<file path="config.mk">
export PLATFORM = asap7
export DESIGN_NAME = mux_arb_n_flat
export DESIGN_NICKNAME = d
export VERILOG_FILES = /design/src/rtl/muxn_pkg.sv /design/src/rtl/mux_arb_n_if.sv /design/src/rtl/mux2_1.sv /design/src/rtl/mux_arb_n_tree.sv /design/src/rtl/rr_grant.sv /design/src/rtl/mux_arb_n.sv /design/src/flat_wrapper.sv
export SDC_FILE = /design/constraint.sdc
export NUM_CORES = 1
export LEC_CHECK = 0
export ABC_AREA = 1
export BUFFER_PORTS_ARGS = -buffer_cell BUFx2_ASAP7_75t_R
export CAP_MARGIN = 30
export CORE_ASPECT_RATIO = 1.4
export CORE_MARGIN = 1
export CORE_UTILIZATION = 30
export CORNER = TC
export CTS_CLUSTER_SIZE = 16
export DETAILED_ROUTE_END_ITERATION = 12
export GPL_TIMING_DRIVEN = 1
export MAX_ROUTING_LAYER = M5
export REMOVE_ABC_BUFFERS = 1
export SYNTH_ARGS = -nofsm -noshare
export SYNTH_HDL_FRONTEND = slang
export SYNTH_SLANG_ARGS = --single-unit
</file>
<file path="constraint.sdc">
# times in ps, capacitances in fF
create_clock -name clk -period 480 [get_ports clk]
set_clock_uncertainty 5 [all_clocks]
set_input_delay 24 -clock clk [delete_from_list [all_inputs] [get_ports clk]]
set_output_delay 24 -clock clk [all_outputs]
set_load 2 [all_outputs]
</file>
<file path="src/rtl/muxn_pkg.sv">
// Shared definitions for the parametrised multiplexer family.
package muxn_pkg;

  // Selection policy of an arbitrating mux.
  typedef enum logic {
    MODE_SEL = 1'b0,  // external select picks the source
    MODE_RR  = 1'b1   // round-robin among requesting inputs
  } mux_mode_e;

  // Defaults shared by the parametrised muxes.
  localparam int MUXN_WIDTH = 64;
  localparam int MUXN_N     = 4;

endpackage

</file>
<file path="src/rtl/mux_arb_n_if.sv">
// Handshake bundle of the N-input arbitrating mux: N producers in, one consumer out.
interface mux_arb_n_if
  import muxn_pkg::*;
#(
  parameter int WIDTH = MUXN_WIDTH,
  parameter int N     = MUXN_N,
  parameter int SELW  = $clog2(N)
);

  logic [N*WIDTH-1:0] in_data;
  logic [N-1:0]       in_valid;
  logic [N-1:0]       in_ready;
  mux_mode_e          mode;
  logic [SELW-1:0]    sel;
  logic [WIDTH-1:0]   out;
  logic               out_valid;
  logic               out_ready;
  logic [SELW-1:0]    out_src;

  // Environment side: producers, mode/select control and the consumer.
  modport master (
    output in_data, in_valid, mode, sel, out_ready,
    input  in_ready, out, out_valid, out_src
  );

  // Mux side.
  modport slave (
    input  in_data, in_valid, mode, sel, out_ready,
    output in_ready, out, out_valid, out_src
  );

endinterface

</file>
<file path="src/rtl/mux2_1.sv">
// Two-input word multiplexer cell; s=0 selects a, s=1 selects b.
module mux2_1 #(
  parameter int WIDTH = 64
) (
  input  logic [WIDTH-1:0] a,
  input  logic [WIDTH-1:0] b,
  input  logic             s,
  output logic [WIDTH-1:0] y
);

  // Plain 2:1 steering.
  assign y = s ? b : a;

endmodule

</file>
<file path="src/rtl/mux_arb_n_tree.sv">
// SELW-level binary tree of mux2_1 cells selecting one of N words.
// Nodes are kept heap-ordered: node k has children 2k+1 and 2k+2, leaves
// sit at N-1+i, and a node at depth d steers with select bit SELW-1-d, so
// the path from the root follows the select bits MSB first.
module mux_arb_n_tree #(
  parameter int WIDTH = 64,
  parameter int N     = 4,
  parameter int SELW  = $clog2(N)
) (
  input  logic [N*WIDTH-1:0] in_data,
  input  logic [SELW-1:0]    sel,
  output logic [WIDTH-1:0]   y
);

  logic [WIDTH-1:0] node [2*N-1];

  generate
    // Leaves: the flattened input words.
    for (genvar gi = 0; gi < N; gi++) begin : g_leaf
      assign node[N-1+gi] = in_data[gi*WIDTH +: WIDTH];
    end

    // Internal nodes, one mux2_1 each.
    for (genvar gi = 0; gi < N - 1; gi++) begin : g_node
      localparam int DEPTH = $clog2(gi + 2) - 1;
      mux2_1 #(.WIDTH(WIDTH)) u_mux (
        .a (node[2*gi+1]),
        .b (node[2*gi+2]),
        .s (sel[SELW-1-DEPTH]),
        .y (node[gi])
      );
    end
  endgenerate

  assign y = node[0];

endmodule

</file>
<file path="src/rtl/rr_grant.sv">
// Round-robin grant: first requester after ptr, wrapping through ptr itself last.
module rr_grant #(
  parameter int N    = 4,
  parameter int SELW = $clog2(N)
) (
  input  logic [N-1:0]    req,
  input  logic [SELW-1:0] ptr,
  output logic [SELW-1:0] grant,
  output logic            grant_valid
);

  // Search origin; SELW-bit arithmetic wraps modulo N because N is a power of two.
  logic [SELW-1:0] base;
  logic [N-1:0]    rot;
  logic [SELW-1:0] offs;

  assign base = ptr + SELW'(1);

  // Rotate requests so bit 0 is the highest-priority input (ptr+1).
  generate
    for (genvar gi = 0; gi < N; gi++) begin : g_rot
      assign rot[gi] = req[base + SELW'(gi)];
    end
  endgenerate

  // Lowest set bit of the rotated vector, then rotate the index back.
  always_comb begin
    offs        = '0;
    grant_valid = |rot;
    for (int j = N - 1; j >= 0; j--) begin
      if (rot[j]) offs = SELW'(j);
    end
    grant = base + offs;
  end

endmodule

</file>
<file path="src/rtl/mux_arb_n.sv">
// N-input arbitrating mux with a one-entry registered output and valid/ready
// on every port. Holds only the output/pointer registers and the handshake.
module mux_arb_n
  import muxn_pkg::*;
#(
  parameter int WIDTH = MUXN_WIDTH,
  parameter int N     = MUXN_N,
  parameter int SELW  = $clog2(N)
) (
  input  logic        clk,
  input  logic        reset,
  mux_arb_n_if.slave  bus
);

  logic [WIDTH-1:0] out_reg;
  logic [SELW-1:0]  out_src_reg;
  logic             out_valid_reg;
  logic [SELW-1:0]  ptr_reg;

  logic             load_en;
  logic [SELW-1:0]  rr_idx;
  logic             rr_valid;
  logic [SELW-1:0]  grant;
  logic             grant_valid;
  logic             transfer;
  logic [N-1:0]     in_ready_w;
  logic [WIDTH-1:0] mux_y;

  // Output register is free when empty or being drained this cycle.
  assign load_en = !out_valid_reg || bus.out_ready;

  rr_grant #(.N(N), .SELW(SELW)) u_rr (
    .req         (bus.in_valid),
    .ptr         (ptr_reg),
    .grant       (rr_idx),
    .grant_valid (rr_valid)
  );

  // Grant source: external select (other requesters ignored) or round-robin.
  always_comb begin
    grant       = bus.sel;
    grant_valid = bus.in_valid[bus.sel];
    if (bus.mode == MODE_RR) begin
      grant       = rr_idx;
      grant_valid = rr_valid;
    end
  end

  // No input is accepted while reset is held.
  assign transfer = load_en && grant_valid && !reset;

  // One-hot accept towards the granted producer only.
  generate
    for (genvar gi = 0; gi < N; gi++) begin : g_ready
      assign in_ready_w[gi] = transfer && (grant == SELW'(gi));
    end
  endgenerate

  assign bus.in_ready = in_ready_w;

  mux_arb_n_tree #(.WIDTH(WIDTH), .N(N), .SELW(SELW)) u_tree (
    .in_data (bus.in_data),
    .sel     (grant),
    .y       (mux_y)
  );

  // Output word, source tag and round-robin pointer; load wins over drain.
  always_ff @(posedge clk or posedge reset) begin
    if (reset) begin
      out_reg       <= '0;
      out_src_reg   <= '0;
      out_valid_reg <= 1'b0;
      ptr_reg       <= SELW'(N - 1);
    end else if (transfer) begin
      out_reg       <= mux_y;
      out_src_reg   <= grant;
      out_valid_reg <= 1'b1;
      ptr_reg       <= grant;
    end else if (out_valid_reg && bus.out_ready) begin
      out_valid_reg <= 1'b0;
    end
  end

  assign bus.out       = out_reg;
  assign bus.out_src   = out_src_reg;
  assign bus.out_valid = out_valid_reg;

endmodule
</file>
<file path="src/flat_wrapper.sv">
// flat-port wrapper written by rule: the top's interface ports become plain ports
module mux_arb_n_flat import muxn_pkg::*;
#(
  parameter int WIDTH = MUXN_WIDTH,
  parameter int N     = MUXN_N,
  parameter int SELW  = $clog2(N)
)
  (clk, reset, bus_in_data, bus_in_valid, bus_mode, bus_sel, bus_out_ready, bus_in_ready, bus_out, bus_out_valid, bus_out_src);
  mux_arb_n_if #(.WIDTH(WIDTH), .N(N), .SELW(SELW)) bus_i ();
  input  logic clk;
  input  logic reset;
  input wire logic [$bits(bus_i.in_data)-1:0] bus_in_data;
  input wire logic [$bits(bus_i.in_valid)-1:0] bus_in_valid;
  input wire logic [$bits(bus_i.mode)-1:0] bus_mode;
  input wire logic [$bits(bus_i.sel)-1:0] bus_sel;
  input wire logic [$bits(bus_i.out_ready)-1:0] bus_out_ready;
  output wire logic [$bits(bus_i.in_ready)-1:0] bus_in_ready;
  output wire logic [$bits(bus_i.out)-1:0] bus_out;
  output wire logic [$bits(bus_i.out_valid)-1:0] bus_out_valid;
  output wire logic [$bits(bus_i.out_src)-1:0] bus_out_src;
  assign bus_i.in_data = bus_in_data;
  assign bus_i.in_valid = bus_in_valid;
  assign bus_i.mode = bus_mode;
  assign bus_i.sel = bus_sel;
  assign bus_i.out_ready = bus_out_ready;
  assign bus_in_ready = bus_i.in_ready;
  assign bus_out = bus_i.out;
  assign bus_out_valid = bus_i.out_valid;
  assign bus_out_src = bus_i.out_src;
  mux_arb_n #(.WIDTH(WIDTH), .N(N), .SELW(SELW)) u_core (.clk(clk), .reset(reset), .bus(bus_i));
endmodule
</file>
After elaboration in Yosys (flattened, before gate mapping)
Cells that the tools add are included.
Cells by class
  $add $sub $neg: 5
  $mul: 0
  divide/modulo/power cells: 0
  $lt $le $gt $ge: 5
  equality and inequality tests: 3
  shift-type cells: 0
  muxes and demuxes: 21
  bitwise logic cells: 0
  reduce and logical (&&, ||, !) cells: 13
Operator list (count)
  64-bit 2-to-1 mux: 3
  2-bit by 3-bit < comparator with 1-bit output, second input constant: 5
  1-bit binary-select mux with 2-bit select: 5
  2-bit 2-to-1 mux: 5
  1-bit 2-to-1 mux: 8
  1-bit logical AND: 7
  2-bit by 1-bit adder with 2-bit output, second input constant: 2
  2-bit adder, second input constant: 2
  2-bit equality test, second input constant: 2
  4-bit OR reduction: 1
  2-bit adder: 1
  2-bit by 1-bit equality test with 1-bit output, second input constant: 1
  1-bit logical NOT: 2
  2-bit logical NOT: 1
  2-bit nonzero test: 1
  1-bit logical OR: 1
Storage, ports and cells
  bits in registers: 69
  bits in latches: 0
  RAM bits: 0
  memory bits (read-only): 0
  output and inout bits: 71
  logic and storage cells: 51
  memories kept: 0

Logic depth before layout (Yosys ltp)
  depth after elaboration: 12
  gate-level depth with buffers: 15
  depth with buffers taken out: 14

Cells and area by module
From an unflattened synthesis, not the netlist that was laid out.
Unflattened totals
  cell total of the unflattened synthesis: 1063
  area total of the unflattened synthesis: 143.088 um2
Modules (own cells, without submodules)
  mux2_1: instances 3, cells each 206, area each 26.594 um2, sequential area each 0.000 um2
  mux_arb_n: instances 1, cells each 391, area each 56.949 um2, sequential area each 26.157 um2
  rr_grant: instances 1, cells each 54, area each 6.357 um2, sequential area each 0.000 um2

Least setup slack after synthesis
OpenSTA, ideal clock, no wires.
  path kind: reg-to-output
  start: register u_core.ptr_reg[0]
  end: output port bus_in_ready[1]
  arrival: 406.5 ps
  path slack: 44.5 ps
  stages on the path, launching flop included: 14
  buffers on the path: 1
  path through: DFFASRHQNx1 INVx2 NOR2x1 NOR2x1 NAND2x1 NAND2x2 INVx1 NAND3x1 INVx1 NOR2x1 INVx1 AOI21x1 BUFx2 AND3x1
On the way
  cells in the longest elaborated chain, start to end: 12
  elaborated cells between the ends (all ways): 24
  those cells by class: add/sub (5); eq/ne (1); mux (14); reduce/logical (4)
Ends and longest elaborated chain
  start: declaration: line mux_arb_n.sv:18  | logic [SELW-1:0] ptr_reg;
  start signal: assignment: line mux_arb_n.sv:73  | ptr_reg <= SELW'(N - 1);
  start signal: assignment: line mux_arb_n.sv:78  | ptr_reg <= grant;
  2-bit by 1-bit adder with 2-bit output *: line rr_grant.sv:17  | assign base = ptr + SELW'(1);
  2-bit adder: line rr_grant.sv:22  | assign rot[gi] = req[base + SELW'(gi)];
  1-bit binary-select mux with 2-bit select: line rr_grant.sv:22
  1-bit 2-to-1 mux (implied by the code): line rr_grant.sv:22
  2-bit 2-to-1 mux (4 in a row): line rr_grant.sv:31  | if (rot[j]) offs = SELW'(j);
  2-bit adder: line rr_grant.sv:33  | grant = base + offs;
  2-bit 2-to-1 mux: line mux_arb_n.sv:43  | if (bus.mode == MODE_RR) begin
  2-bit by 1-bit equality test with 1-bit output: line mux_arb_n.sv:55  | assign in_ready_w[gi] = transfer && (grant == SELW'(gi));
  1-bit logical AND *: line mux_arb_n.sv:55
  end: declaration: line flat_wrapper.sv:17  | output wire logic [$bits(bus_i.in_ready)-1:0] bus_in_ready;
Every way passes the cells marked *; elsewhere a longest branch is shown, timed or not. The select of a mux whose other input is x is not followed.

Worst setup path after layout
  start: register u_core.ptr_reg[0]
  end: register u_core.out_reg[35], in the netlist u_core.bus.out[35]
On the way
  cells in the longest elaborated chain, start to end: 12
  elaborated cells between the ends (all ways): 25
  those cells by class: add/sub (5); mux (17); reduce/logical (3)
Ends and longest elaborated chain
  2-bit by 1-bit adder with 2-bit output *: line rr_grant.sv:17
  2-bit adder: line rr_grant.sv:22
  1-bit binary-select mux with 2-bit select: line rr_grant.sv:22
  1-bit 2-to-1 mux (implied by the code): line rr_grant.sv:22
  2-bit 2-to-1 mux (4 in a row): line rr_grant.sv:31
  2-bit adder: line rr_grant.sv:33
  2-bit 2-to-1 mux: line mux_arb_n.sv:43
  64-bit 2-to-1 mux (2 in a row): line mux2_1.sv:12  | assign y = s ? b : a;
  end signal: assignment: line mux_arb_n.sv:75  | out_reg <= mux_y;
  end: declaration: line mux_arb_n.sv:15  | logic [WIDTH-1:0] out_reg;
Marked as above.
A chain may end at the register's enable or synchronous reset.

==> metrics.md <==
| Metric | Value |
|---|---|
| WS Path Type | flip-flop to flip-flop |
| Drt first pass iters | 4 |
| HP Class | primary input to flip-flop |
| Synth area leader | DFFASRHQNx1 |
| Root Buffer | BUFx8 |
| Synth-to-Final Area Change | 46.4% |
| Share of the synthesized area in the top cell type | 25.6% |
| Antenna viol nets, final | 0 |
| Commonest cells post-synth | 203 x OAI21x1, 168 x INVx1, 161 x NAND2x1 |
| Initial core utilization | 30.5% |
| Core area | 336 µm² |
| Largest register FFs | 64 |
| Top cells by area, synth | DFFASRHQNx1 26%, OAI21x1 23%, NAND2x1 14% |
| Nets | 1750 |
| Pwr/cell area | 12700 nW/µm² |
| Share of post-route cells with drive strength above 1 | 46.5% |
| Cts bufs inserted | 9 |
| CP Capture Type | flip-flop |
| Leakage | 112 nW |
| CP Data Required Time | 514 ps |
| Tmin final | 475 ps |
| Largest net degree at the start of global routing | 64 |
| Via density | 5.82 |
| Antenna cells | 0 |
| Synth cell types | 23 |
| H-tree depth | 3 |
| Worst-Margin Slew | 218 ps |
| Vias in the first global route | 9578 |
| Post-Layout Cell Count | 1649 |
| GR Util All Layers | 11.6% |
| GP Congestion | 0.617 |
| CTS max path bufs | 2 |
| GR Overflow Total | 0 |
| Critical Path Start Type | flip-flop |
| Count of final hold-check violations | 0 |
| Final Slew Violations | 0 |
| Async set-reset flop share out of synthesis | 100% |
| Post-DP HPWL | 2.33 mm |
| DRC | 0 |
| Status | finished clean |
| M3 Wirelength | 1.48 mm |
| # port buffers | 336 |
| Worst-skew pair later-pin latency | 55 ps |
| Most used DFF post-synth | DFFASRHQNx1 |
| Max-cap viol count | 0 |
| Row count | 80 |
| M2 WL | 1.02 mm |
| Vias post-DR | 9591 |
| Ports | 337 |
| Slew HR | 31.8% |
| Area of the multi-input gates | 64.0 µm² |
| Synth Register Bits | 69 |
| M4 WL | 323 µm |
| First-pass GRT wire length | 4.68 mm |
| Avg WL per Cell | 1.84 µm |
| VDD IR max | 6.40 mV |
| Unrepaired setup endpoints after global routing | true |
| Iter 0 DRT Violations | 100 |
| Crit-path max FO | 57 |
| Most common cell in the netlist | OAI21x1 |
| Util after Layout | 44.6% |
| Clock sink total | 69 |
| Sequential share of the synthesized area | 25.6% |
| Syn_area_per_cell | 0.111 µm² |
| YS warnings | 1 |
| Arrival time worst endpoint | 509 ps |
| DP Cell Count | 1451 |
| CTS tree | done |
| Synthesized instance count | 918 |
| FF+latch area | 26.2 µm² |
| Worst-path clk slew | 14 ps |
| Final period util | 99.0% |
| Fill cell count | 1846 |
| Sum Neg Setup Slack | 0 ps |
| Final setup viols | 0 |
| Fmax | 2100 MHz |
| WL final | 3.04 mm |
| Mapped cell area | 102 µm² |
| Die width | 17.6 µm |
| Die ar. | 420 µm² |
| Die H | 23.9 µm |
==> per-layer routing <==
layer	up-vias	GRT usage (%)	share of wire, %
M1	3927	-	-
M7	-	-	0
M4	172	4.04	11
M2	4958	17.2	34
M5	0	3.71	6.9
M3	534	18.4	49
M6	0	-	0
==> what timing repair did <==
action / CTS / global route
gates resized for setup: 9 / 10
pin swaps: 1 / 9
hold buffers: 160 / 1
setup endpoints to repair: 4 / 48
cloned: 2 / 0
hold endpoints to repair: 62 / 1
setup buffers: 5 / 14
==> layout make-up <==
type	instances	share of cell area [%]
multi-input combinational	617	42.8
clock buffer	16	1.62
tie	69	2.02
inverter	169	5.00
sequential	69	17.5
tap	160	3.12
timing repair buffer	549	28.0
==> per-stage QoR <==
| step | hold slack, ps | instance area [µm²] | setup WS [ps] | power [mW] |
|---|---|---|---|---|
| after global placement | 51.9 | 133 | 14.8 | 1.53 |
| after floorplan | 34.1 | 100 | -590 | 1.24 |
| after CTS | 0.152 | 148 | 0.288 | 1.87 |
| after detailed placement | 52.9 | 133 | 12.5 | 1.54 |
| after global routing | 0.610 | 150 | -13.6 | 1.99 |
| final | 2.76 | 150 | 4.73 | 1.90 |
==> worst paths after layout <==
path,to,cells after the start,from,slack (ps)
setup reg to reg,u_core.bus.out[35]$_DFFE_PP0P_,16,u_core.ptr_reg[0]$_DFFE_PP1P_,5
hold reg to reg,u_core.bus.out_src[1]$_DFFE_PP0P_,2,u_core.bus.out_src[1]$_DFFE_PP0P_,65
max in group asynchronous,u_core.bus.out[27]$_DFFE_PP0P_,3,reset,324
hold / removal,u_core.bus.out[57]$_DFFE_PP0P_,5,bus_in_data[121],3
setup / recovery,u_core.bus.out[35]$_DFFE_PP0P_,16,u_core.ptr_reg[0]$_DFFE_PP1P_,5
min in group asynchronous,u_core.bus.out_valid$_DFFE_PP0P_,2,reset,18
==> critical path, stage by stage, from the launching register on <==
cell and delay (ps):
DFFASRHQNx1 72, BUFx3 29, BUFx3 23, NAND2x1 19, AOI21x1 19, NOR2x2 20
INVx2 12, AOI21x1 18, OAI21x1 14, AOI21x1 17, NOR2x1 27, BUFx24 36
OAI21x1 31, BUFx2 26, AOI21x1 11, NAND2x1 12, BUFx2 18
==> layout by cell type, fill, tap and decap left out <==
cell and instances:
BUFx16f 1, TIEHIx1 69, NAND3x1 3, NOR3x1 1, BUFx3 40, AND3x1 2
AND2x2 88, BUFx4 2, INVx2 5, BUFx24 1, XNOR2x2 1, BUFx2 501
AOI221x1 1, XOR2x2 2, BUFx10 3, AO21x1 5, NAND2x1 159, NOR2x1 24
OR3x1 1, DFFASRHQNx1 69, OAI21x1 203, NOR2x2 3, BUFx8 11, AOI21x1 96
INVx1 163, BUFx6f 6, NAND2x2 3, OA21x2 25, INVx3 1
==> power breakdown <==
| group | switching, mW | total (mW) | internal (mW) |
|---|---|---|---|
| clock | 0.0637 | 0.158 | 0.0941 |
| sequential | 0.0319 | 0.315 | 0.283 |
| combinational | 0.801 | 1.43 | 0.626 |
==> cells by family (layout without fill, tap and decap cells) <==
group                     Yosys count  after routing  share of synthesized area, %
AOI/OAI and AO/OA                 330            330                          37.2
and+or+nand+nor                   284            284                          24.7
buffers and inverters             231            734                          12.0
DFF                                69             69                          25.6
xor gates and xnor gates            3              3                         0.470
other                               1             69                        0.0427
(Power assumes the default switching activity.)
